Note: the PDK is modified. The flow below ran on ASAP7 with modified .lib files, in which the cells' delays, pin capacitances and power were randomly rescaled. The results are therefore not those of the original ASAP7. The other PDK files (.lef, .gds, wire RC) are unchanged.

### config.mk
export PLATFORM = asap7
export DESIGN_NAME = seven_seg_scanner
export DESIGN_NICKNAME = d
export VERILOG_FILES = /design/src/rtl/seven_seg_scanner.sv
export SDC_FILE = /design/constraint.sdc
export NUM_CORES = 1
export LEC_CHECK = 0
export BC_NLDM_LIB_FILES = /design/modified/asap7sc7p5t_AO_RVT_FF_nldm_211120.lib /design/modified/asap7sc7p5t_INVBUF_RVT_FF_nldm_220122.lib /design/modified/asap7sc7p5t_OA_RVT_FF_nldm_211120.lib /design/modified/asap7sc7p5t_SIMPLE_RVT_FF_nldm_211120.lib /design/modified/asap7sc7p5t_SEQ_RVT_FF_nldm_220123.lib
export BUFFER_PORTS_ARGS = -buffer_cell BUFx2_ASAP7_75t_R
export CAP_MARGIN = 10
export CORE_ASPECT_RATIO = 0.5
export CORE_UTILIZATION = 55
export CORNER = BC
export CTS_CLUSTER_DIAMETER = 8
export DETAILED_ROUTE_END_ITERATION = 6
export GPL_TIMING_DRIVEN = 0
export PLACE_DENSITY_LB_ADDON = 0.08
export SLEW_MARGIN = 20
export SYNTH_ARGS = -nofsm -noshare
export SYNTH_HDL_FRONTEND = slang
export SYNTH_SLANG_ARGS = --single-unit
export TNS_END_PERCENT = 20
### constraint.sdc
# times in ps, capacitances in fF
create_clock -name clk -period 230 [get_ports clk]
set_input_delay 34.5 -clock clk [delete_from_list [all_inputs] [get_ports clk]]
set_output_delay 34.5 -clock clk [all_outputs]
set_load 0.5 [all_outputs]
### src/rtl/seven_seg_scanner.sv
// 4-digit multiplexed 7-segment scanner: frame-buffered hex decode, leading-zero blanking,
// anti-ghost slot blanking and 8-level brightness; all outputs registered.
module seven_seg_scanner #(
  parameter int REFRESH_DIV    = 50000,
  parameter int BLANK_CYCLES   = 64,
  parameter bit SEG_ACTIVE_LOW = 1'b1,
  parameter bit AN_ACTIVE_LOW  = 1'b1,
  parameter bit BLANK_LEADING  = 1'b1
) (
  input  logic        clk,
  input  logic        rst_n,
  input  logic [15:0] display_in,
  input  logic [2:0]  brightness,
  input  logic        lamp_test,
  output logic [6:0]  seg,
  output logic [3:0]  an,
  output logic        frame_tick
);

  localparam int PW = $clog2(REFRESH_DIV);
  localparam logic [PW-1:0] LAST    = PW'(REFRESH_DIV - 1);
  localparam logic [31:0]   BLANK_U = 32'(BLANK_CYCLES);
  localparam logic [31:0]   SPAN_U  = 32'(REFRESH_DIV - BLANK_CYCLES);
  localparam logic [6:0]    SEG_OFF = SEG_ACTIVE_LOW ? 7'h7F : 7'h00;
  localparam logic [3:0]    AN_OFF  = AN_ACTIVE_LOW ? 4'hF : 4'h0;

  logic [PW-1:0] presc;
  logic [1:0]    digit;
  logic [15:0]   shadow;
  logic [2:0]    bright_q;

  logic          end_slot;
  logic [15:0]   upper;
  logic [3:0]    nib;
  logic          blanked;
  logic [31:0]   presc_ext;
  logic [31:0]   on_len;
  logic          lit;
  logic [3:0]    onehot;
  logic [6:0]    pattern;

  function automatic logic [6:0] hex_decode(input logic [3:0] v);
    case (v)
      4'h0: return 7'h3F;  4'h1: return 7'h06;  4'h2: return 7'h5B;  4'h3: return 7'h4F;
      4'h4: return 7'h66;  4'h5: return 7'h6D;  4'h6: return 7'h7D;  4'h7: return 7'h07;
      4'h8: return 7'h7F;  4'h9: return 7'h6F;  4'hA: return 7'h77;  4'hB: return 7'h7C;
      4'hC: return 7'h39;  4'hD: return 7'h5E;  4'hE: return 7'h79;  default: return 7'h71;
    endcase
  endfunction

  always_comb begin
    end_slot  = (presc == LAST);
    // Nibbles digit..3 shifted down; all-zero means this digit is a leading zero.
    upper     = shadow >> {digit, 2'b00};
    nib       = upper[3:0];
    blanked   = BLANK_LEADING && (digit != 2'd0) && (upper == 16'h0);
    presc_ext = 32'(presc);
    on_len    = (SPAN_U * (32'(bright_q) + 32'd1)) >> 3;
    if (lamp_test)
      lit = (presc_ext >= BLANK_U);
    else
      lit = !blanked && (presc_ext >= BLANK_U) && (presc_ext < BLANK_U + on_len);
    onehot  = 4'b0001 << digit;
    pattern = lamp_test ? 7'h7F : hex_decode(nib);
  end

  always_ff @(posedge clk or negedge rst_n) begin
    if (!rst_n) begin
      presc      <= '0;
      digit      <= 2'd0;
      shadow     <= 16'h0;
      bright_q   <= 3'd0;
      frame_tick <= 1'b0;
      seg        <= SEG_OFF;
      an         <= AN_OFF;
    end else begin
      presc <= end_slot ? '0 : presc + 1'b1;
      if (end_slot)
        digit <= digit + 2'd1;
      // Frame boundary: latch the new word and brightness together so nothing tears.
      if (end_slot && digit == 2'd3) begin
        shadow   <= display_in;
        bright_q <= brightness;
      end
      frame_tick <= end_slot && (digit == 2'd3);
      seg        <= SEG_ACTIVE_LOW ? ~pattern : pattern;
      if (lit)
        an <= AN_ACTIVE_LOW ? ~onehot : onehot;
      else
        an <= AN_OFF;
    end
  end

endmodule
### asap7_excerpts/config.mk
# From asap7/config.mk (excerpt)
# A value set with ?= is a default, which the design's own settings replace.
export DONT_USE_CELLS          = *x1p*_ASAP7* *xp*_ASAP7*
export DONT_USE_CELLS          += SDF* ICG*
export IO_PLACER_H             ?= M4
export IO_PLACER_V             ?= M5
export PLACE_DENSITY ?= 0.60
export MIN_ROUTING_LAYER       ?= M2
export MIN_CLK_ROUTING_LAYER   ?= M4
export MAX_ROUTING_LAYER       ?= M7
### asap7_excerpts/tech.lef
# From asap7/lef/asap7_tech_1x_201209.lef (excerpt)
LAYER M2
  TYPE ROUTING ;
  DIRECTION HORIZONTAL ;
  WIDTH 0.018 ;
  PITCH 0.045 0.036 ;
END M2
LAYER M3
  TYPE ROUTING ;
  DIRECTION VERTICAL ;
  PITCH 0.036 ;
  WIDTH 0.018 ;
END M3
LAYER M4
  TYPE ROUTING ;
  DIRECTION HORIZONTAL ;
  PITCH 0.048 ;
  WIDTH 0.024 ;
END M4
LAYER M5
  TYPE ROUTING ;
  DIRECTION VERTICAL ;
  PITCH 0.048 ;
  WIDTH 0.024 ;
END M5
LAYER M6
  TYPE ROUTING ;
  DIRECTION HORIZONTAL ;
  PITCH 0.064 ;
  WIDTH 0.032 ;
END M6
LAYER M7
  TYPE ROUTING ;
  DIRECTION VERTICAL ;
  PITCH 0.064 ;
  WIDTH 0.032 ;
  TYPE ROUTING ;
  DIRECTION VERTICAL ;
END M7
# From asap7/lef/asap7sc7p5t_28_R_1x_220121a.lef (excerpt)
SITE asap7sc7p5t
  CLASS CORE ;
  SIZE 0.054 BY 0.270 ;
END asap7sc7p5t
### asap7_excerpts/setRC.tcl
# From asap7/setRC.tcl (excerpt)
# kohm/um and fF/um, for estimates until the routed wires are extracted.
set_layer_rc -layer M2 -resistance 4.62311E-02 -capacitance 1.84542E-01
set_layer_rc -layer M3 -resistance 3.63251E-02 -capacitance 1.53955E-01
set_layer_rc -layer M4 -resistance 2.03083E-02 -capacitance 1.89434E-01
set_layer_rc -layer M5 -resistance 1.93005E-02 -capacitance 1.71593E-01
set_layer_rc -layer M6 -resistance 1.18619E-02 -capacitance 1.76146E-01
set_layer_rc -layer M7 -resistance 1.25311E-02 -capacitance 1.47030E-01
set_wire_rc -signal -resistance 3.23151E-02 -capacitance 1.73323E-01
set_wire_rc -clock -resistance 5.13971E-02 -capacitance 1.44549E-01
### asap7_excerpts/modified/cells.lib
/* modified .lib: these are not the original PDK's values */
/* Excerpt of the modified library that the flow read. Cells: for some kinds of gate, the type with
   the most instances after synthesis of run 1. It also covers part of the worst setup path after
   synthesis of run 1. Delay tables are given for some arcs of that path, cut to the rows and
   columns near its slews and loads. Where several tables fit an arc's edges, the slowest sets its
   delay; tables that set no delay on this path are left out. The other tables are samples, cut to
   their first index points. Units and nominal conditions, the same in each file, are given once.
   Other cells, attributes and tables are omitted. */
/* /design/modified/asap7sc7p5t_AO_RVT_FF_nldm_211120.lib (modified) */
library (asap7sc7p5t_AO_RVT_FF_nldm_211120) {
  delay_model : table_lookup;
  capacitive_load_unit (1,ff);
  leakage_power_unit : "1pW";
  time_unit : "1ps";
  voltage_unit : "1V";
  input_threshold_pct_fall : 50;
  input_threshold_pct_rise : 50;
  nom_voltage : 0.77;
  output_threshold_pct_fall : 50;
  output_threshold_pct_rise : 50;
  slew_lower_threshold_pct_fall : 10;
  slew_lower_threshold_pct_rise : 10;
  slew_upper_threshold_pct_fall : 90;
  slew_upper_threshold_pct_rise : 90;
  lu_table_template (delay_template_7x7_x1) {
    variable_1 : input_net_transition;
    variable_2 : total_output_net_capacitance;
  }
  cell (AO21x1_ASAP7_75t_R) {
    area : 0.08748;
    leakage_power () {
      value : 127.944;
    }
    pin (Y) {
      direction : output;
      function : "(A1 * A2) + (B)";
      max_capacitance : 46.08;
      timing () {
        related_pin : "A1";
        timing_sense : positive_unate;
        timing_type : combinational;
        cell_rise (delay_template_7x7_x1) {
          index_1 ("5, 10, 20");
          index_2 ("0.72, 1.44");
          values ( \
            "7.26024, 8.5996", \
            "7.7772, 9.11875", \
            "8.63312, 9.9992" \
          );
        }
      }
    }
    pin (A1) {
      direction : input;
      capacitance : 0.489806;
    }
    pin (A2) {
      direction : input;
      capacitance : 0.500997;
    }
    pin (B) {
      direction : input;
      capacitance : 0.501226;
    }
  }
}
/* /design/modified/asap7sc7p5t_INVBUF_RVT_FF_nldm_220122.lib (modified) */
library (asap7sc7p5t_INVBUF_RVT_FF_nldm_211120) {
  lu_table_template (delay_template_7x7_x1) {
    variable_1 : input_net_transition;
    variable_2 : total_output_net_capacitance;
  }
  cell (BUFx2_ASAP7_75t_R) {
    area : 0.0729;
    leakage_power () {
      value : 100.895;
    }
    pin (Y) {
      direction : output;
      function : "A";
      max_capacitance : 92.16;
    }
    pin (A) {
      direction : input;
      capacitance : 0.455863;
    }
  }
  cell (BUFx3_ASAP7_75t_R) {
    area : 0.08748;
    pin (Y) {
      direction : output;
      function : "A";
      max_capacitance : 92.16;
      timing () {
        related_pin : "A";
        timing_sense : positive_unate;
        timing_type : combinational;
        cell_rise (delay_template_7x7_x1) {
          index_1 ("5, 10, 20");
          index_2 ("2.88, 5.76");
          values ( \
            "8.89137, 10.8329", \
            "9.90099, 11.8351", \
            "11.7217, 13.6642" \
          );
        }
      }
    }
    pin (A) {
      direction : input;
      capacitance : 0.547875;
    }
  }
  cell (INVx1_ASAP7_75t_R) {
    area : 0.04374;
    leakage_power () {
      value : 51.2074;
    }
    pin (Y) {
      direction : output;
      function : "!A";
      max_capacitance : 46.08;
      timing () {
        related_pin : "A";
        timing_sense : negative_unate;
        timing_type : combinational;
        cell_fall (delay_template_7x7_x1) {
          index_1 ("5, 10, 20");
          index_2 ("1.44, 2.88, 5.76, 11.52");
          values ( \
            "4.27379, 6.51866, 10.9875, 19.9024", \
            "5.3176, 7.6177, 12.043, 20.9413", \
            "6.80733, 9.62046, 14.237, 23.0717" \
          );
        }
      }
    }
    pin (A) {
      direction : input;
      capacitance : 0.526461;
    }
  }
}
/* /design/modified/asap7sc7p5t_OA_RVT_FF_nldm_211120.lib (modified) */
library (asap7sc7p5t_OA_RVT_FF_nldm_211120) {
  lu_table_template (delay_template_7x7_x1) {
    variable_1 : input_net_transition;
    variable_2 : total_output_net_capacitance;
  }
  power_lut_template (power_template_7x7_x1) {
    variable_1 : input_transition_time;
    variable_2 : total_output_net_capacitance;
  }
  cell (OA211x2_ASAP7_75t_R) {
    area : 0.11664;
    pin (Y) {
      direction : output;
      function : "(A1 * B * C) + (A2 * B * C)";
      max_capacitance : 92.16;
      timing () {
        related_pin : "B";
        timing_sense : positive_unate;
        timing_type : combinational;
        when : "(A1 * A2 * C)";
        cell_fall (delay_template_7x7_x1) {
          index_1 ("5, 10");
          index_2 ("1.44, 2.88");
          values ( \
            "20.4567, 22.7598", \
            "21.7236, 24.0241" \
          );
        }
      }
    }
    pin (A1) {
      direction : input;
      capacitance : 0.405875;
    }
    pin (A2) {
      direction : input;
      capacitance : 0.427814;
    }
    pin (B) {
      direction : input;
      capacitance : 0.327763;
    }
    pin (C) {
      direction : input;
      capacitance : 0.335446;
    }
  }
  cell (OA21x2_ASAP7_75t_R) {
    area : 0.10206;
    leakage_power () {
      value : 179.957;
    }
    pin (Y) {
      direction : output;
      function : "(A1 * B) + (A2 * B)";
      max_capacitance : 92.16;
      internal_power () {
        related_pin : "B";
        when : "(!A1 * A2)";
        rise_power (power_template_7x7_x1) {
          index_1 ("5, 10, 20");
          index_2 ("1.44, 2.88, 5.76");
          values ( \
            "0.28743, 0.300732, 0.315554", \
            "0.27962, 0.292039, 0.307649", \
            "0.273324, 0.282211, 0.287685" \
          );
        }
      }
    }
    pin (A1) {
      direction : input;
      capacitance : 0.463768;
    }
    pin (A2) {
      direction : input;
      capacitance : 0.486368;
    }
    pin (B) {
      direction : input;
      capacitance : 0.477241;
    }
  }
}
/* /design/modified/asap7sc7p5t_SIMPLE_RVT_FF_nldm_211120.lib (modified) */
library (asap7sc7p5t_SIMPLE_RVT_FF_nldm_250407) {
  lu_table_template (delay_template_7x7) {
    variable_1 : input_net_transition;
    variable_2 : total_output_net_capacitance;
  }
  power_lut_template (power_template_7x7) {
    variable_1 : input_transition_time;
    variable_2 : total_output_net_capacitance;
  }
  cell (AND2x2_ASAP7_75t_R) {
    area : 0.08748;
    cell_leakage_power : 133.429;
    leakage_power () {
      value : 133.429;
    }
    pin (Y) {
      direction : output;
      function : "(A * B)";
      max_capacitance : 92.16;
      timing () {
        related_pin : "A";
        timing_sense : positive_unate;
        timing_type : combinational;
        cell_rise (delay_template_7x7) {
          index_1 ("5, 10");
          index_2 ("1.44, 2.88");
          values ( \
            "13.487, 15.7964", \
            "14.3872, 16.6944" \
          );
        }
      }
    }
    pin (A) {
      direction : input;
      capacitance : 0.497664;
    }
    pin (B) {
      direction : input;
      capacitance : 0.50777;
    }
  }
  cell (FAx1_ASAP7_75t_R) {
    area : 0.20412;
    pin (CON) {
      direction : output;
      function : "(!A * !B) + (!A * !CI) + (!B * !CI)";
      max_capacitance : 46.08;
      timing () {
        related_pin : "CI";
        timing_sense : negative_unate;
        timing_type : combinational;
        when : "(!A * B)";
        cell_rise (delay_template_7x7) {
          index_1 ("10, 20");
          index_2 ("1.44, 2.88");
          values ( \
            "15.4222, 21.6751", \
            "17.9348, 24.1943" \
          );
        }
      }
    }
    pin (SN) {
      direction : output;
      function : "(A * B * !CI) + (A * !B * CI) + (!A * B * CI) + (!A * !B * !CI)";
      max_capacitance : 46.08;
    }
    pin (A) {
      direction : input;
      capacitance : 1.59376;
    }
    pin (B) {
      direction : input;
      capacitance : 1.74874;
    }
    pin (CI) {
      direction : input;
      capacitance : 1.28801;
    }
  }
  cell (MAJx2_ASAP7_75t_R) {
    area : 0.13122;
    cell_leakage_power : 193.279;
    leakage_power () {
      value : 193.279;
    }
    pin (Y) {
      direction : output;
      function : "(A * B) + (A * C) + (B * C)";
      max_capacitance : 92.16;
    }
    pin (A) {
      direction : input;
      capacitance : 0.514869;
    }
    pin (B) {
      direction : input;
      capacitance : 0.975546;
    }
    pin (C) {
      direction : input;
      capacitance : 0.840107;
    }
  }
  cell (NAND2x1_ASAP7_75t_R) {
    area : 0.08748;
    cell_leakage_power : 83.9762;
    leakage_power () {
      value : 83.9762;
    }
    pin (Y) {
      direction : output;
      function : "(!A) + (!B)";
      max_capacitance : 46.08;
      timing () {
        related_pin : "A";
        timing_sense : negative_unate;
        timing_type : combinational;
        cell_rise (delay_template_7x7) {
          index_1 ("5, 10");
          index_2 ("0.72, 1.44, 2.88");
          values ( \
            "4.73051, 5.95189, 8.32607", \
            "5.73033, 6.959, 9.34935" \
          );
        }
      }
      internal_power () {
        related_pin : "B";
        rise_power (power_template_7x7) {
          index_1 ("5, 10, 20");
          index_2 ("0.72, 1.44, 2.88");
          values ( \
            "0.209784, 0.229361, 0.247274", \
            "0.191335, 0.208321, 0.228077", \
            "0.184813, 0.194974, 0.208607" \
          );
        }
      }
    }
    pin (A) {
      direction : input;
      capacitance : 0.755286;
    }
    pin (B) {
      direction : input;
      capacitance : 0.756385;
    }
  }
  cell (NOR2x1_ASAP7_75t_R) {
    area : 0.08748;
    cell_leakage_power : 50.0015;
    leakage_power () {
      value : 50.0015;
    }
    pin (Y) {
      direction : output;
      function : "(!A * !B)";
      max_capacitance : 46.08;
      timing () {
        related_pin : "A";
        timing_sense : negative_unate;
        timing_type : combinational;
        cell_rise (delay_template_7x7) {
          index_1 ("5, 10");
          index_2 ("0.72, 1.44, 2.88");
          values ( \
            "4.87375, 6.23068, 8.88466", \
            "5.74918, 7.14942, 9.81667" \
          );
        }
      }
    }
    pin (A) {
      direction : input;
      capacitance : 1.08944;
    }
    pin (B) {
      direction : input;
      capacitance : 1.10419;
    }
  }
  cell (OR3x1_ASAP7_75t_R) {
    area : 0.08748;
    cell_leakage_power : 124.499;
    leakage_power () {
      value : 124.499;
    }
    pin (Y) {
      direction : output;
      function : "(A) + (B) + (C)";
      max_capacitance : 46.08;
    }
    pin (A) {
      direction : input;
      capacitance : 0.653695;
    }
    pin (B) {
      direction : input;
      capacitance : 0.613187;
    }
    pin (C) {
      direction : input;
      capacitance : 0.646268;
    }
  }
  cell (OR5x1_ASAP7_75t_R) {
    area : 0.11664;
    pin (Y) {
      direction : output;
      function : "(A) + (B) + (C) + (D) + (E)";
      max_capacitance : 46.08;
      timing () {
        related_pin : "C";
        timing_sense : positive_unate;
        timing_type : combinational;
        cell_fall (delay_template_7x7) {
          index_1 ("10, 20");
          index_2 ("0.72, 1.44");
          values ( \
            "21.7824, 24.039", \
            "23.0566, 25.3112" \
          );
        }
      }
    }
    pin (A) {
      direction : input;
      capacitance : 0.56734;
    }
    pin (B) {
      direction : input;
      capacitance : 0.522478;
    }
    pin (C) {
      direction : input;
      capacitance : 0.520474;
    }
    pin (D) {
      direction : input;
      capacitance : 0.52088;
    }
    pin (E) {
      direction : input;
      capacitance : 0.561649;
    }
  }
  cell (TIEHIx1_ASAP7_75t_R) {
    area : 0.04374;
    cell_leakage_power : 1.08971;
    leakage_power () {
      value : 1.08971;
    }
    pin (H) {
      direction : output;
      function : "1";
    }
  }
  cell (XNOR2x2_ASAP7_75t_R) {
    area : 0.16038;
    cell_leakage_power : 293.293;
    leakage_power () {
      value : 293.293;
    }
    pin (Y) {
      direction : output;
      function : "(A * B) + (!A * !B)";
      max_capacitance : 92.16;
    }
    pin (A) {
      direction : input;
      capacitance : 0.85497;
    }
    pin (B) {
      direction : input;
      capacitance : 0.801329;
    }
  }
  cell (XOR2x2_ASAP7_75t_R) {
    area : 0.16038;
    pin (Y) {
      direction : output;
      function : "(A * !B) + (!A * B)";
      max_capacitance : 92.16;
      timing () {
        related_pin : "A";
        timing_sense : non_unate;
        timing_type : combinational;
        cell_fall (delay_template_7x7) {
          index_1 ("10, 20, 40");
          index_2 ("1.44, 2.88");
          values ( \
            "17.4448, 19.6596", \
            "20.1848, 22.388", \
            "24.8204, 27.0915" \
          );
        }
      }
    }
    pin (A) {
      direction : input;
      capacitance : 0.786703;
    }
    pin (B) {
      direction : input;
      capacitance : 0.854575;
    }
  }
}
/* /design/modified/asap7sc7p5t_SEQ_RVT_FF_nldm_220123.lib (modified) */
library (asap7sc7p5t_SEQ_RVT_FF_nldm_220123) {
  lu_table_template (delay_template_7x7) {
    variable_1 : input_net_transition;
    variable_2 : total_output_net_capacitance;
  }
  power_lut_template (passive_power_template_7x1) {
    variable_1 : input_transition_time;
  }
  cell (DFFASRHQNx1_ASAP7_75t_R) {
    area : 0.37908;
    leakage_power () {
      value : 183.044;
    }
    pin (QN) {
      direction : output;
      function : "IQN";
      max_capacitance : 46.08;
      timing () {
        related_pin : "CLK";
        timing_sense : non_unate;
        timing_type : rising_edge;
        cell_rise (delay_template_7x7) {
          index_1 ("5, 10, 20");
          index_2 ("0.72, 1.44");
          values ( \
            "25.8607, 28.3331", \
            "26.9213, 29.4007", \
            "28.8168, 31.2964" \
          );
        }
      }
    }
    pin (CLK) {
      direction : input;
      capacitance : 0.377364;
      internal_power () {
        when : "(!D * !RESETN * !SETN * !QN)";
        rise_power (passive_power_template_7x1) {
          index_1 ("5, 10, 20");
          values ( \
            "0.36795, 0.362626, 0.357469" \
          );
        }
      }
    }
    pin (D) {
      direction : input;
      capacitance : 0.467572;
    }
    pin (RESETN) {
      direction : input;
      capacitance : 0.602182;
    }
    pin (SETN) {
      direction : input;
      capacitance : 0.873345;
    }
    ff (IQN,IQNN) {
      clear : "!SETN";
      clocked_on : "CLK";
      next_state : "!D";
      preset : "!RESETN";
    }
  }
}
Results with the modified .lib:
Yosys cells after proc, flatten, opt, wreduce, memory -nomap -nowiden
Memory sizes are Yosys's and may differ from the RTL's.
Cells that the tools add are included.
{ "op_classes": {"eq_ne": 2, "muxes": 4, "bitwise": 2, "multipliers": 1, "order_cmp": 2, "n_addsub": 4, "reduce_logical": 7, "shifts": 2} }
{ "op_table": {"columns": ["operator", "count"], "rows": [
  ["adder 7 x 17 -> 18 bit (first input constant)", 1],
  ["less-than comparator 16 x 18 -> 1 bit", 1],
  ["adder 16 x 1 -> 16 bit (second input constant)", 1],
  ["equality test 16 bit (second input constant)", 1],
  [">= comparator 16 x 7 -> 1 bit (second input constant)", 1],
  ["zero test 16 bit", 1],
  ["multiplier 12 x 4 -> 16 bit (first input constant)", 1],
  ["two-way mux 16 bit", 1],
  [">> shifter 16 x 4 -> 16 bit", 1],
  ["two-way mux 7 bit", 1],
  ["inverter 7 bit", 1],
  ["adder 3 x 1 -> 4 bit (second input constant)", 1],
  ["logical AND 1 bit", 4],
  ["two-way mux 4 bit", 1],
  ["inverter 4 bit", 1],
  ["<< shifter 1 x 2 -> 4 bit (first input constant)", 1],
  ["adder 2 x 1 -> 2 bit (second input constant)", 1],
  ["equality test 2 bit (second input constant)", 1],
  ["nonzero test 2 bit", 1],
  ["zero test 1 bit", 1],
  ["two-way mux 1 bit", 1]
]} }
{ "word_totals": {"mem_count": 1, "input_bits": 22, "regBits": 49, "output_inout_bits": 12, "mem_bits_ro": 112} }
{ "mem_list": {"columns": ["name", "words", "word_bits", "rd", "rd_ports_with_merged_regs", "wr", "line", "text"], "rows": [
  ["(name not given)", 16, 7, 1, 0, 0, "43", "case (v)"]
]} }

Longest topological paths before layout
Gate-level depths: netlist of run 1.
{ "logic_depth": {"ltp_word": 8, "mapped_depth": 9, "depth_no_buf": 7} }

Worst setup path before layout of run 1
Ideal clock, no wire load.
{ "synth_path": {"path_kind": "register to register", "from": "reg bright_q[2]", "to": "reg an[0]", "path_slack_ps": 62.6, "period_less_slack_ps": 167.4, "arrival_time_ps": 163.6, "path_stages_with_launch": 9, "cell_sequence": "DFFASRHQNx1 -> BUFx3 -> INVx1 -> FAx1 -> XOR2x2 -> OA211x2 -> OA211x2 -> OA211x2 -> OR5x1"} }
{ "synth_between": {"elab_chain_len": 7} }
{ "synth_lines": {"columns": ["element", "line", "text"], "rows": [
  ["start: declaration", "30", "logic [2:0] bright_q;"],
  ["start signal: assignment", "83", "bright_q <= brightness;"],
  ["adder 3 x 1 -> 4 bit", "58", "on_len = (SPAN_U * (32'(bright_q) + 32'd1)) >> 3;"],
  ["multiplier 12 x 4 -> 16 bit", "58", null],
  ["adder 7 x 17 -> 18 bit", "62", "lit = !blanked && (presc_ext >= BLANK_U) && (presc_ext < BLANK_U + on_len);"],
  ["less-than comparator 16 x 18 -> 1 bit", "62", null],
  ["logical AND 1 bit", "62", null],
  ["two-way mux 1 bit", "59", "if (lamp_test)"],
  ["two-way mux 4 bit", "87", "if (lit)"],
  ["end signal: assignment", "88", "an <= AN_ACTIVE_LOW ? ~onehot : onehot;"],
  ["end: declaration", "16", "output logic [3:0] an,"]
]} }
No other way between the ends.
A chain may end at the register's enable or synchronous reset.

Worst setup path after layout of run 1
{ "layout_path": {"from": "reg bright_q[2]", "to": "reg an[2]"} }
The elaborated chain is that of the path after synthesis.

The excerpt's cells in the synthesized netlist of run 1
{ "synth_cells_by_type": {"columns": ["cell_type", "count", "area_um2"], "rows": [
  ["DFFASRHQNx1", 49, 18.575],
  ["INVx1", 31, 1.356],
  ["OA21x2", 21, 2.143],
  ["NAND2x1", 21, 1.837],
  ["AND2x2", 17, 1.487],
  ["OA211x2", 16, 1.866],
  ["AO21x1", 16, 1.400],
  ["BUFx2", 13, 0.948],
  ["NOR2x1", 11, 0.962],
  ["OR3x1", 9, 0.787],
  ["XNOR2x2", 8, 1.283],
  ["XOR2x2", 8, 1.283],
  ["OR5x1", 6, 0.700],
  ["BUFx3", 4, 0.350],
  ["MAJx2", 2, 0.262],
  ["FAx1", 1, 0.204],
  ["TIEHIx1", 1, 0.044],
  ["types not in the excerpt (21)", 55, 6.853],
  ["all cells", 289, 42.340]
]} }

Worst setup path after synthesis of run 1, arc by arc
Ideal clock, no wire load.
{ "synth_launch": {"path_kind": "register to register", "launch_clk_at_ps": 0.0} }
{ "synth_path_arcs": {"columns": ["cell_type", "arc", "edge_in_out", "input_slew_ps", "load_fF", "cell_delay_ps"], "rows": [
  ["DFFASRHQNx1", "CLK to QN", "rise to rise", 0.0, 0.55, 24.2],
  ["BUFx3", "A to Y", "rise to rise", 8.6, 5.54, 11.4],
  ["INVx1", "A to Y", "rise to fall", 9.5, 3.02, 7.7],
  ["FAx1", "CI to CON", "fall to rise", 11.2, 2.07, 18.4],
  ["XOR2x2", "A to Y", "rise to fall", 32.3, 0.32, 21.3],
  ["OA211x2", "B to Y", "fall to fall", 5.4, 0.81, 19.6],
  ["OA211x2", "C to Y", "fall to fall", 7.7, 0.43, 20.7],
  ["OA211x2", "A2 to Y", "fall to fall", 7.0, 2.08, 19.2],
  ["OR5x1", "C to Y", "fall to fall", 10.3, 0.47, 21.0]
]} }
{ "synth_path_end": {"arrival_time_ps": 163.6, "t_required_ps": 226.2, "path_slack_ps": 62.6} }

Results with the modified .lib:
==> results of run 1 <==
-- cell families (layout without fill, tap and decap cells) --
family / count (synthesis) / after routing
xor gates and xnor gates: 18 / 18
buffers and inverters: 49 / 90
other: 1 / 49
AOI/OAI and AO/OA: 81 / 81
and+or+nand+nor: 88 / 88
DFF: 49 / 49
adders and majority gates: 3 / 3
-- layer usage --
metal  global-route usage, %  vias to the layer above
M1                         -                     1115
M2                      17.2                     1622
M3                      16.4                      138
M4                      3.28                       30
M5                      2.29                        0
M6                         0                        0
M7                         0                        -
-- flip-flops by register name, indices dropped and copies added (netlist names) --
name,cells
seg,7
shadow,16
bright_q,3
an,4
presc,16
frame_tick,1
digit,2
-- synth_stat cells, drive strengths merged, types with 3 or more instances --
| cell | instances |
|---|---|
| DFFASRHQN | 49 |
| INV | 32 |
| NAND2 | 21 |
| OA21 | 21 |
| AND2 | 18 |
| BUF | 17 |
| AO21 | 16 |
| OA211 | 16 |
| NOR2 | 11 |
| OR3 | 11 |
| XNOR2 | 10 |
| XOR2 | 8 |
| AND3 | 7 |
| OAI21 | 7 |
| AOI21 | 6 |
| OR5 | 6 |
| AND4 | 4 |
| OR2 | 4 |
| OR4 | 4 |
| AO211 | 3 |
| OAI22 | 3 |
-- worst register-to-register path, delay by kind of cell, from the launching register on --
kind	cells	stage delay [ps]
xor+xnor	1	22
simple gates	1	22
buf+inv	2	22
compound gates	3	63
fa+ha+maj	1	21
flops	1	27
-- per-stage QoR --
stage | hold WS (ps) | instance area, um2 | std cells
after floorplan | 16.4 | 44.4 | 337
after global placement | 27.2 | 48.1 | 414
after detailed placement | 27.4 | 48.1 | 414
after CTS | 10.4 | 49.2 | 422
after global routing | 9.81 | 49.2 | 422
final | 11.3 | 49.2 | 422
-- cell type report --
| class | instances | area, um2 | share of cell area, % |
|---|---|---|---|
| buffer | 17 | 1.30 | 2.64 |
| inverter | 32 | 1.41 | 2.87 |
| multi-input combinational | 190 | 21.0 | 42.7 |
| clock buffer | 7 | 0.977 | 1.99 |
| timing repair buffer | 33 | 2.41 | 4.89 |
| clock inverter | 1 | 0.0875 | 0.178 |
| sequential | 49 | 18.6 | 37.8 |
| tap | 44 | 1.28 | 2.61 |
| tie | 49 | 2.14 | 4.36 |
-- where the power goes --
| part | switching (mW) | internal (mW) |
|---|---|---|
| clock | 0.0869 | 0.0911 |
| sequential | 0.000821 | 0.213 |
| combinational | 0.0135 | 0.00629 |
| total | 0.101 | 0.311 |
-- worst paths after layout --
kind	start	endpoint	slack, ps
hold reg to reg	shadow[5]	shadow[5]	27
hold / removal	lamp_test	seg[0]	11
setup / recovery	bright_q[2]	an[2]	50
max in group asynchronous	rst_n	seg[0]	170
setup reg to reg	bright_q[2]	an[2]	50
min in group asynchronous	rst_n	presc[8]	22
==> results by group, run 1 <==
Status
  – Status: finished, final reports clean

Min path
  – HP Class: in -> reg
  – Worst hold path cell count: 2

Clock tree
  – CTS clk-pin slew, worst paths: 13 ps
  – CTS root buf: BUFx4
  – Setup Buffers After CTS: 0
  – Clock Sinks: 49
  – Count of hold-fix buffers inserted at cts: 0
  – Max clock buf depth: 2
  – Post-CTS Resized: 0
  – Clk Latency, worst-skew pair: 28 ps
  – CTS tree: built
  – H-tree levels: 2
  – CTS buffer count: 5

Critical path
  – WP buf/inv: 2
  – CP Cell Sequence: BUFx3 -> INVx1 -> FAx1 -> XOR2x2 -> OA211x2 -> OA211x2 -> OA211x2 -> OR5x1
  – Reg2reg path depth: 8
  – Critical Path AT: 205 ps
  – Worst-path fanout max: 9
  – Cell family with most CP delay: compound AO/OA/AOI/OAI gates
  – Most common cell on crit path: OA211x2
  – Critical Path RT: 255 ps
  – Worst path max stage delay: 27 ps
  – Crit. End Element: flip-flop
  – Setup crit start kind: flip-flop
  – Crit Path Class: reg -> reg
  – Crit path depth: 8
  – Crit path max-delay cell type: DFFASRHQNx1

Synthesis
  – Synth Warn #: 1
  – Post-synth ARST share: 100%
  – Post-synth top flop: DFFASRHQNx1
  – Compound-Gate Fraction of Synth Area: 22.3%
  – Top-area cell type share of the netlist area: 43.9%
  – Largest family of logic cells by synthesized area: compound AO/OA/AOI/OAI gates
  – Syn Inst Count: 289
  – Area contributors post-synth: DFFASRHQNx1, OA21x2, OA211x2
  – Mapped Area: 42.3 um2
  – Flip-flop and latch count after synthesis: 49
  – Post-synthesis adder-cell area fraction: 1.10%
  – Simple-Gate Fraction of Synth Area: 19.3%
  – Yosys top cell by area: DFFASRHQNx1
  – Sequential area share after synthesis: 43.9%
  – Unique masters post-synth: 38
  – Avg Cell Area, Syn: 0.147 um2
  – Post-synthesis xor/xnor area fraction: 6.89%

Timing
  – Final Max Slew Viols: 0
  – Fin. Hold Viols: 0
  – Clock skew: 2.08 ps
  – Max frequency: 5560 MHz
  – Slew headroom: 69.6%
  – Final worst slack: 50.2 ps
  – Setup Total Neg Slack: 0 ps
  – Worst-Margin Slew: 97.3 ps
  – RSZ-0062 raised after global routing: no
  – Final cycle utilization of the critical path: 78.2%
  – Final setup viols: 0
  – Min cycle time layout: 180 ps

Route
  – M2 WL: 265 um
  – ANT nets after route: 0
  – WL final: 722 um
  – M4 wire len: 66 um
  – DR WL/cell: 1.71 um
  – First-pass iteration count of the detailed router: 2
  – WL M3: 364 um
  – DRC Markers: 0
  – Via count: 2905
  – Initial DRC Count: 61
  – Routed vias/inst: 6.88
  – Top Metal Used: M5

Placed design
  – Dpl hpwl: 551 um
  – Placer congestion estimate: 0.507
  – Placement Setup Slack: 51.8 ps
  – Port bufs: 33

Global routing
  – First-pass GRT wire length: 1230 um
  – Tot GR Track Use: 8.00%
  – Vias in the first global route: 2783
  – Largest net degree at the start of global routing: 50
  – GRT overflow: 0

Die
  – Die area: 118 um2
  – IO Count: 34
  – Die width: 14.4 um
  – Die Y: 8.20 um
  – Row cnt: 22
  – Initial Util: 57.6%
  – CORE AREA: 73.5 um2

Cells and area
  – Fillers: 412
  – Layout area overhead: 16.2%
  – # diodes: 0
  – Nets: 400
  – Layout cell share with drive strength beyond 1: 38.1%
  – Most frequent cells in the layout: DFFASRHQNx1, TIEHIx1, BUFx2
  – Final core utilization: 67.0%

Pwr
  – PD cells: 8380 nW/um2
  – Total power: 412 uW
  – Peak VDD IR: 3960 uV
  – Leak pwr: 38.5 nW

Flow run
  – Max cap viols: 0
Power figures use the tool's default switching activity.
==> inputs of run 2 (changes only) <==
--- a/config.mk
+++ b/config.mk
@@ -5,11 +5,12 @@
 export SDC_FILE = /design/constraint.sdc
 export NUM_CORES = 1
 export LEC_CHECK = 0
+export ABC_AREA = 1
 export BC_NLDM_LIB_FILES = /design/modified/asap7sc7p5t_AO_RVT_FF_nldm_211120.lib /design/modified/asap7sc7p5t_INVBUF_RVT_FF_nldm_220122.lib /design/modified/asap7sc7p5t_OA_RVT_FF_nldm_211120.lib /design/modified/asap7sc7p5t_SIMPLE_RVT_FF_nldm_211120.lib /design/modified/asap7sc7p5t_SEQ_RVT_FF_nldm_220123.lib
 export BUFFER_PORTS_ARGS = -buffer_cell BUFx2_ASAP7_75t_R
 export CAP_MARGIN = 10
 export CORE_ASPECT_RATIO = 0.5
-export CORE_UTILIZATION = 55
+export CORE_UTILIZATION = 54
 export CORNER = BC
 export CTS_CLUSTER_DIAMETER = 8
 export DETAILED_ROUTE_END_ITERATION = 6
==> constraint.sdc (replaced) <==
# times in ps, capacitances in fF
create_clock -name clk -period 155 [get_ports clk]
set_input_delay 23.25 -clock clk [delete_from_list [all_inputs] [get_ports clk]]
set_output_delay 23.25 -clock clk [all_outputs]
set_load 0.5 [all_outputs]
Results with the modified .lib:
==> results by group, run 2 <==
Status
  – Status: finished, final reports clean

Cells and area
  – Layout area overhead: 17.1%
  – # diodes: 0
  – Nets: 465
  – Most common cell after layout, fill and taps aside: INVx1
  – Layout cell share with drive strength beyond 1: 24.6%
  – Final core utilization: 64.8%
  – Largest regs: presc (16), shadow (16), seg (7)
  – Register area: 18.6 um2
  – Fillers: 466
  – Multi-input logic area: 23.5 um2
  – Most frequent cells in the layout: INVx1, DFFASRHQNx1, TIEHIx1

Route
  – Initial DRC Count: 56
  – WL M3: 379 um
  – WL final: 763 um
  – DR WL/cell: 1.55 um
  – Routed vias/inst: 6.30
  – M4 wire len: 53 um
  – DRC Markers: 0
  – ANT nets after route: 0
  – Top Metal Used: M5
  – M2 WL: 302 um
  – First-pass iteration count of the detailed router: 2
  – Via count: 3095

Die
  – Die Y: 8.60 um
  – CORE AREA: 85.0 um2
  – Die width: 15.2 um
  – Row cnt: 24
  – Initial Util: 55.3%
  – IO Count: 34
  – Die area: 131 um2

Pwr
  – Sw frac: 24.5%
  – Peak VDD IR: 5550 uV
  – Int Pwr: 623 uW
  – PD cells: 15000 nW/um2
  – Clock share of power: 38.4%
  – Reg power frac: 47.6%
  – Net Switching: 203 uW
  – Leak pwr: 37.1 nW
  – Total power: 825 uW
  – Combinational power share: 14.0%

Timing
  – Final worst slack: 7.08 ps
  – Fin. Hold Viols: 0
  – Min cycle time layout: 148 ps
  – Clock skew: 1.74 ps
  – Final setup viols: 0
  – Final Max Slew Viols: 0
  – Slew headroom: 67.2%
  – Worst-Margin Slew: 105 ps
  – RSZ-0062 raised after global routing: no
  – Max frequency: 6760 MHz
  – Setup Total Neg Slack: 0 ps
  – Final cycle utilization of the critical path: 95.4%
  – WHS: 1.05 ps

Synthesis
  – Post-synth ARST share: 100%
  – Flip-flop and latch count after synthesis: 49
  – Avg Cell Area, Syn: 0.136 um2
  – Most instantiated library cell after synthesis: INVx1
  – Post-synth top flop: DFFASRHQNx1
  – Mapped Area: 47.0 um2
  – Synth Warn #: 1
  – Unique masters post-synth: 37
  – Area contributors post-synth: DFFASRHQNx1, AOI21x1, NOR2x1
  – Sequential area share after synthesis: 39.5%
  – Top cells by count, synth: INVx1, DFFASRHQNx1, NOR2x1
  – Top-area cell type share of the netlist area: 39.5%
  – Syn Inst Count: 345
  – Yosys top cell by area: DFFASRHQNx1

Clock tree
  – Clk Latency, worst-skew pair: 28 ps
  – H-tree levels: 2
  – CTS buffer count: 5
  – CTS tree: built
  – Max clock buf depth: 2
  – Clock Sinks: 49
  – CTS clk-pin slew, worst paths: 13 ps
  – CTS root buf: BUFx4

Global routing
  – GRT overflow: 0
  – Tot GR Track Use: 7.63%
  – Vias in the first global route: 2833
  – First-pass GRT wire length: 1280 um
  – Largest net degree at the start of global routing: 50

Critical path
  – Critical Path RT: 173 ps
  – Setup crit start kind: flip-flop
  – Worst-path fanout max: 4
  – Crit. End Element: flip-flop
  – Critical Path AT: 166 ps
  – Crit Path Class: reg -> reg

Placed design
  – Port bufs: 33
  – Placement Setup Slack: -4.62 ps
  – Placer congestion estimate: 0.541
  – Dpl hpwl: 605 um

Flow run
  – Max cap viols: 0

Min path
  – HP Class: in -> reg
==> run 2: cell types whose count changed after synthesis, moves of 6 or more <==
cell     before  now
NOR2x1       11   45
XNOR2x2       8    1
INVx2         1    7
AOI21x1       6   36
INVx1        31   56
NAND3x1       0   12
NAND2x1      21   43
OR3x1         9    2
AND2x2       17    5
BUFx2        13    3
OA21x2       21    5
OA211x2      16    0
OR5x1         6    0
==> run 2: layer usage <==
metal | GRT usage, % | vias to the layer above
M6 | 0 | 0
M2 | 17.1 | 1706
M4 | 2.81 | 30
M7 | 0 | -
M1 | - | 1218
M3 | 14.9 | 141
M5 | 2.38 | 0
==> run 2: power by group through the flow <==
| stage | combinational, mW | sequential [mW] | clock, mW |
|---|---|---|---|
| finish | 0.115 | 0.393 | 0.317 |
| global route | 0.122 | 0.394 | 0.333 |
| CTS | 0.111 | 0.393 | 0.322 |
| detailed placement | 0.108 | 0.401 | 0 |
| global placement | 0.106 | 0.401 | 0 |
| floorplan | 0.0778 | 0.400 | 0 |
==> run 2: worst paths after layout <==
kind | start | to | slack [ps] | cells after the start
worst min-delay path | display_in[3] | shadow[3] | 1 | 3
worst min register to register | shadow[0] | shadow[0] | 24 | 1
min in group asynchronous | rst_n | presc[3] | 9 | 1
worst max-delay path | bright_q[2] | an[2] | 7 | 14
max in group asynchronous | rst_n | seg[1] | 103 | 1
worst max register to register | bright_q[2] | an[2] | 7 | 14
==> run 2: logic make-up after synthesis <==
family / count (synthesis) / share of synthesized area [%]
compound gates: 71 / 17.1
xor+xnor: 12 / 4.09
fa+ha+maj: 4 / 1.27
buf+inv: 79 / 10.4
flops: 49 / 39.5
other cells: 1 / 0.0930
simple gates: 129 / 27.5
==> run 2: critical path, stage by stage, from the launching register on <==
cell         delay [ps]
DFFASRHQNx1          29
BUFx6f                9
INVx2                 4
FAx1                 24
BUFx3                11
NOR2x1                5
INVx1                 4
NAND2x1               5
AND2x2               13
AOI21x1               4
OAI21x1               5
NAND2x1               5
NAND3x1               5
AOI21x1               8
NAND2x1               5
==> run 2: stage by stage <==
stage	instances	area, um2
2_1_floorplan	393	49.1
3_3_place_gp	474	52.9
3_5_place_dp	474	52.9
4_1_cts	484	54.5
5_1_grt	491	55.1
6_report	491	55.1
==> run 2: final cells by class <==
| type | count | area share, % |
|---|---|---|
| well taps | 48 | 2.54 |
| tie cells | 49 | 3.89 |
| repair buffers | 42 | 5.66 |
| plain buffers | 14 | 3.60 |
| flip-flops and latches | 49 | 33.7 |
| inverters | 65 | 5.48 |
| multi-input cells | 216 | 42.6 |
| clock buffers | 8 | 2.46 |
==> run 2: timing repair <==
| action | 4_1_cts | 5_1_grt |
|---|---|---|
| setup buffers | 1 | 3 |
| pin swaps | 1 | 2 |
| endpoints found under the hold margin | 2 | 4 |
| gates cloned | 0 | 0 |
| hold buffers | 1 | 4 |
| endpoints found under the setup margin | 4 | 4 |
| gates resized for setup | 1 | 3 |
==> inputs of run 3 (changes only) <==
--- a/config.mk
+++ b/config.mk
@@ -9,8 +9,10 @@
 export BC_NLDM_LIB_FILES = /design/modified/asap7sc7p5t_AO_RVT_FF_nldm_211120.lib /design/modified/asap7sc7p5t_INVBUF_RVT_FF_nldm_220122.lib /design/modified/asap7sc7p5t_OA_RVT_FF_nldm_211120.lib /design/modified/asap7sc7p5t_SIMPLE_RVT_FF_nldm_211120.lib /design/modified/asap7sc7p5t_SEQ_RVT_FF_nldm_220123.lib
 export BUFFER_PORTS_ARGS = -buffer_cell BUFx2_ASAP7_75t_R
 export CAP_MARGIN = 10
+export CELL_PAD_IN_SITES_DETAIL_PLACEMENT = 0
+export CELL_PAD_IN_SITES_GLOBAL_PLACEMENT = 1
 export CORE_ASPECT_RATIO = 0.5
-export CORE_UTILIZATION = 54
+export CORE_UTILIZATION = 43
 export CORNER = BC
 export CTS_CLUSTER_DIAMETER = 8
 export DETAILED_ROUTE_END_ITERATION = 6
Results with the modified .lib:
==> results by group, run 3 (same netlist as run 2, synthesis figures left out) <==
Global routing
  – Vias in the first global route: 2958
  – Largest net degree at the start of global routing: 50
  – Tot GR Track Use: 6.67%
  – First-pass GRT wire length: 1360 um
  – GRT overflow: 0

Timing
  – Final setup viols: 0
  – Clock skew: 1.72 ps
  – RSZ-0062 raised after global routing: no
  – Max frequency: 6720 MHz
  – Slew headroom: 68.3%
  – Worst-Margin Slew: 101 ps
  – Final cycle utilization of the critical path: 96.0%
  – Min cycle time layout: 149 ps
  – Fin. Hold Viols: 0
  – WHS: 0.968 ps
  – Final Max Slew Viols: 0
  – Setup Total Neg Slack: 0 ps

Pwr
  – Leak pwr: 36.2 nW
  – Sw frac: 29.2%
  – Combinational power share: 15.8%
  – Net Switching: 208 uW
  – PD cells: 13100 nW/um2
  – Peak VDD IR: 3880 uV
  – Clock share of power: 29.2%
  – Int Pwr: 506 uW
  – Reg power frac: 55.0%
  – Total power: 714 uW

Cells and area
  – Largest regs: presc (16), shadow (16), seg (7)
  – Layout area overhead: 15.5%
  – Most common cell after layout, fill and taps aside: INVx1
  – Layout cell share with drive strength beyond 1: 23.9%
  – Most frequent cells in the layout: INVx1, DFFASRHQNx1, TIEHIx1
  – Fillers: 601
  – # diodes: 0
  – Non-filler instance count after layout: 493
  – Final instance area: 54.3 um2
  – Nets: 461

Placed design
  – Port bufs: 33
  – Dpl hpwl: 648 um
  – Dpl cells: 480
  – Placer congestion estimate: 0.572
  – Dpl cell area: 53.1 um2

Die
  – Initial Util: 43.8%
  – Row cnt: 27
  – IO Count: 34
  – Die width: 16.8 um
  – Die Y: 9.39 um
  – Die area: 158 um2
  – CORE AREA: 107 um2

Route
  – WL M3: 388 um
  – Routed vias/inst: 6.15
  – Initial DRC Count: 40
  – DRC Markers: 0
  – WL final: 795 um
  – Via count: 3034
  – First-pass iteration count of the detailed router: 2
  – ANT nets after route: 0
  – M4 wire len: 47 um
  – DR WL/cell: 1.61 um
  – M2 WL: 334 um

Clock tree
  – Clk Latency, worst-skew pair: 28 ps
  – CTS root buf: BUFx4
  – CTS clk-pin slew, worst paths: 13 ps
  – CTS buffer count: 5
  – CTS tree: built
  – Clock Sinks: 49
  – H-tree levels: 2
  – Max clock buf depth: 2

Critical path
  – Critical Path AT: 167 ps
  – Setup crit start kind: flip-flop
  – Crit. End Element: flip-flop
  – RR Endpoint: an[0]
  – Critical Path RT: 173 ps
  – Reg2reg path depth: 14
  – R2r setup slk: 6 ps
  – Worst setup path end: an[0]
  – Worst-path fanout max: 9
  – Reg2reg start: bright_q[2]
  – Crit. Startpoint: bright_q[2]
  – Crit Path Class: reg -> reg

Status
  – Status: finished, final reports clean

Flow run
  – Max cap viols: 0

Min path
  – HP Class: in -> reg
==> run 3: changes by cell type in the layout (fill, tap and decap cells not counted) <==
cell    delta
INVx3      +2
BUFx12     -1
BUFx2      -1
BUFx8      -1
BUFx24     -1
BUFx3      -3
INVx5      +1
==> run 3: layout make-up <==
type                            count  area (um2)  share of cell area (%)
Inverter                           65        3.02                    5.56
Sequential cell                    49        18.6                    34.2
Tie cell                           49        2.14                    3.95
Clock inverter                      3       0.248                   0.456
Buffer                             14        1.98                    3.65
Tap cell                           54        1.57                    2.90
Clock buffer                        5       0.510                   0.939
Multi-Input combinational cell    216        23.5                    43.2
Timing Repair Buffer               38        2.78                    5.13
==> run 3: power by group through the flow <==
stage / sequential (mW) / combinational (mW) / clock [mW]
final: 0.393 / 0.113 / 0.209
after global routing: 0.393 / 0.121 / 0.228
after CTS: 0.393 / 0.112 / 0.217
after detailed placement: 0.401 / 0.109 / 0
after global placement: 0.401 / 0.107 / 0
after floorplan: 0.400 / 0.0778 / 0
==> run 3: repair_timing <==
action	CTS	global route
endpoints found under the setup margin	4	4
hold endpoints to repair	2	3
cloned	0	0
pin swaps	1	1
hold buffers	1	3
gates resized for setup	1	3
setup buffers	1	0
==> run 3: per-stage QoR <==
step	utilization [%]	setup WS, ps
6_report	50.5	6.13
5_1_grt	50.5	1.00
4_1_cts	50.3	1.15
3_5_place_dp	49.4	-4.02
3_3_place_gp	49.4	-3.06
2_1_floorplan	-	7.75
==> run 3: layer usage <==
layer | vias up | GRT usage (%) | part of all wire [%]
M1 | 1210 | - | -
M6 | 0 | 0 | 0
M7 | - | 0 | 0
M3 | 101 | 13.3 | 49
M5 | 0 | 1.48 | 3.1
M4 | 31 | 2.23 | 5.9
M2 | 1692 | 15.4 | 42
==> run 3: worst max-delay path, cell delays in order, from the launching register on <==
cell         delay, ps
DFFASRHQNx1         29
BUFx6f              10
INVx2                5
FAx1                24
BUFx3               11
NOR2x1               4
INVx1                4
NAND2x1              5
AND2x2              13
AOI21x1              4
OAI21x1              4
NAND2x1              5
NAND3x1              5
AOI21x1              7
NAND2x1              5
==> run 3: worst min-delay path by stage <==
stage / slack [ps] / depth (start not counted) / start / end
2_1_floorplan: 5 / 0 / rst_n / an[0]
3_3_place_gp: 25 / 1 / shadow[2] / shadow[2]
3_5_place_dp: 24 / 1 / shadow[2] / shadow[2]
4_1_cts: 0.2 / 3 / display_in[10] / shadow[10]
5_1_grt: 0.2 / 3 / display_in[11] / shadow[11]
6_report: 1 / 3 / display_in[9] / shadow[9]
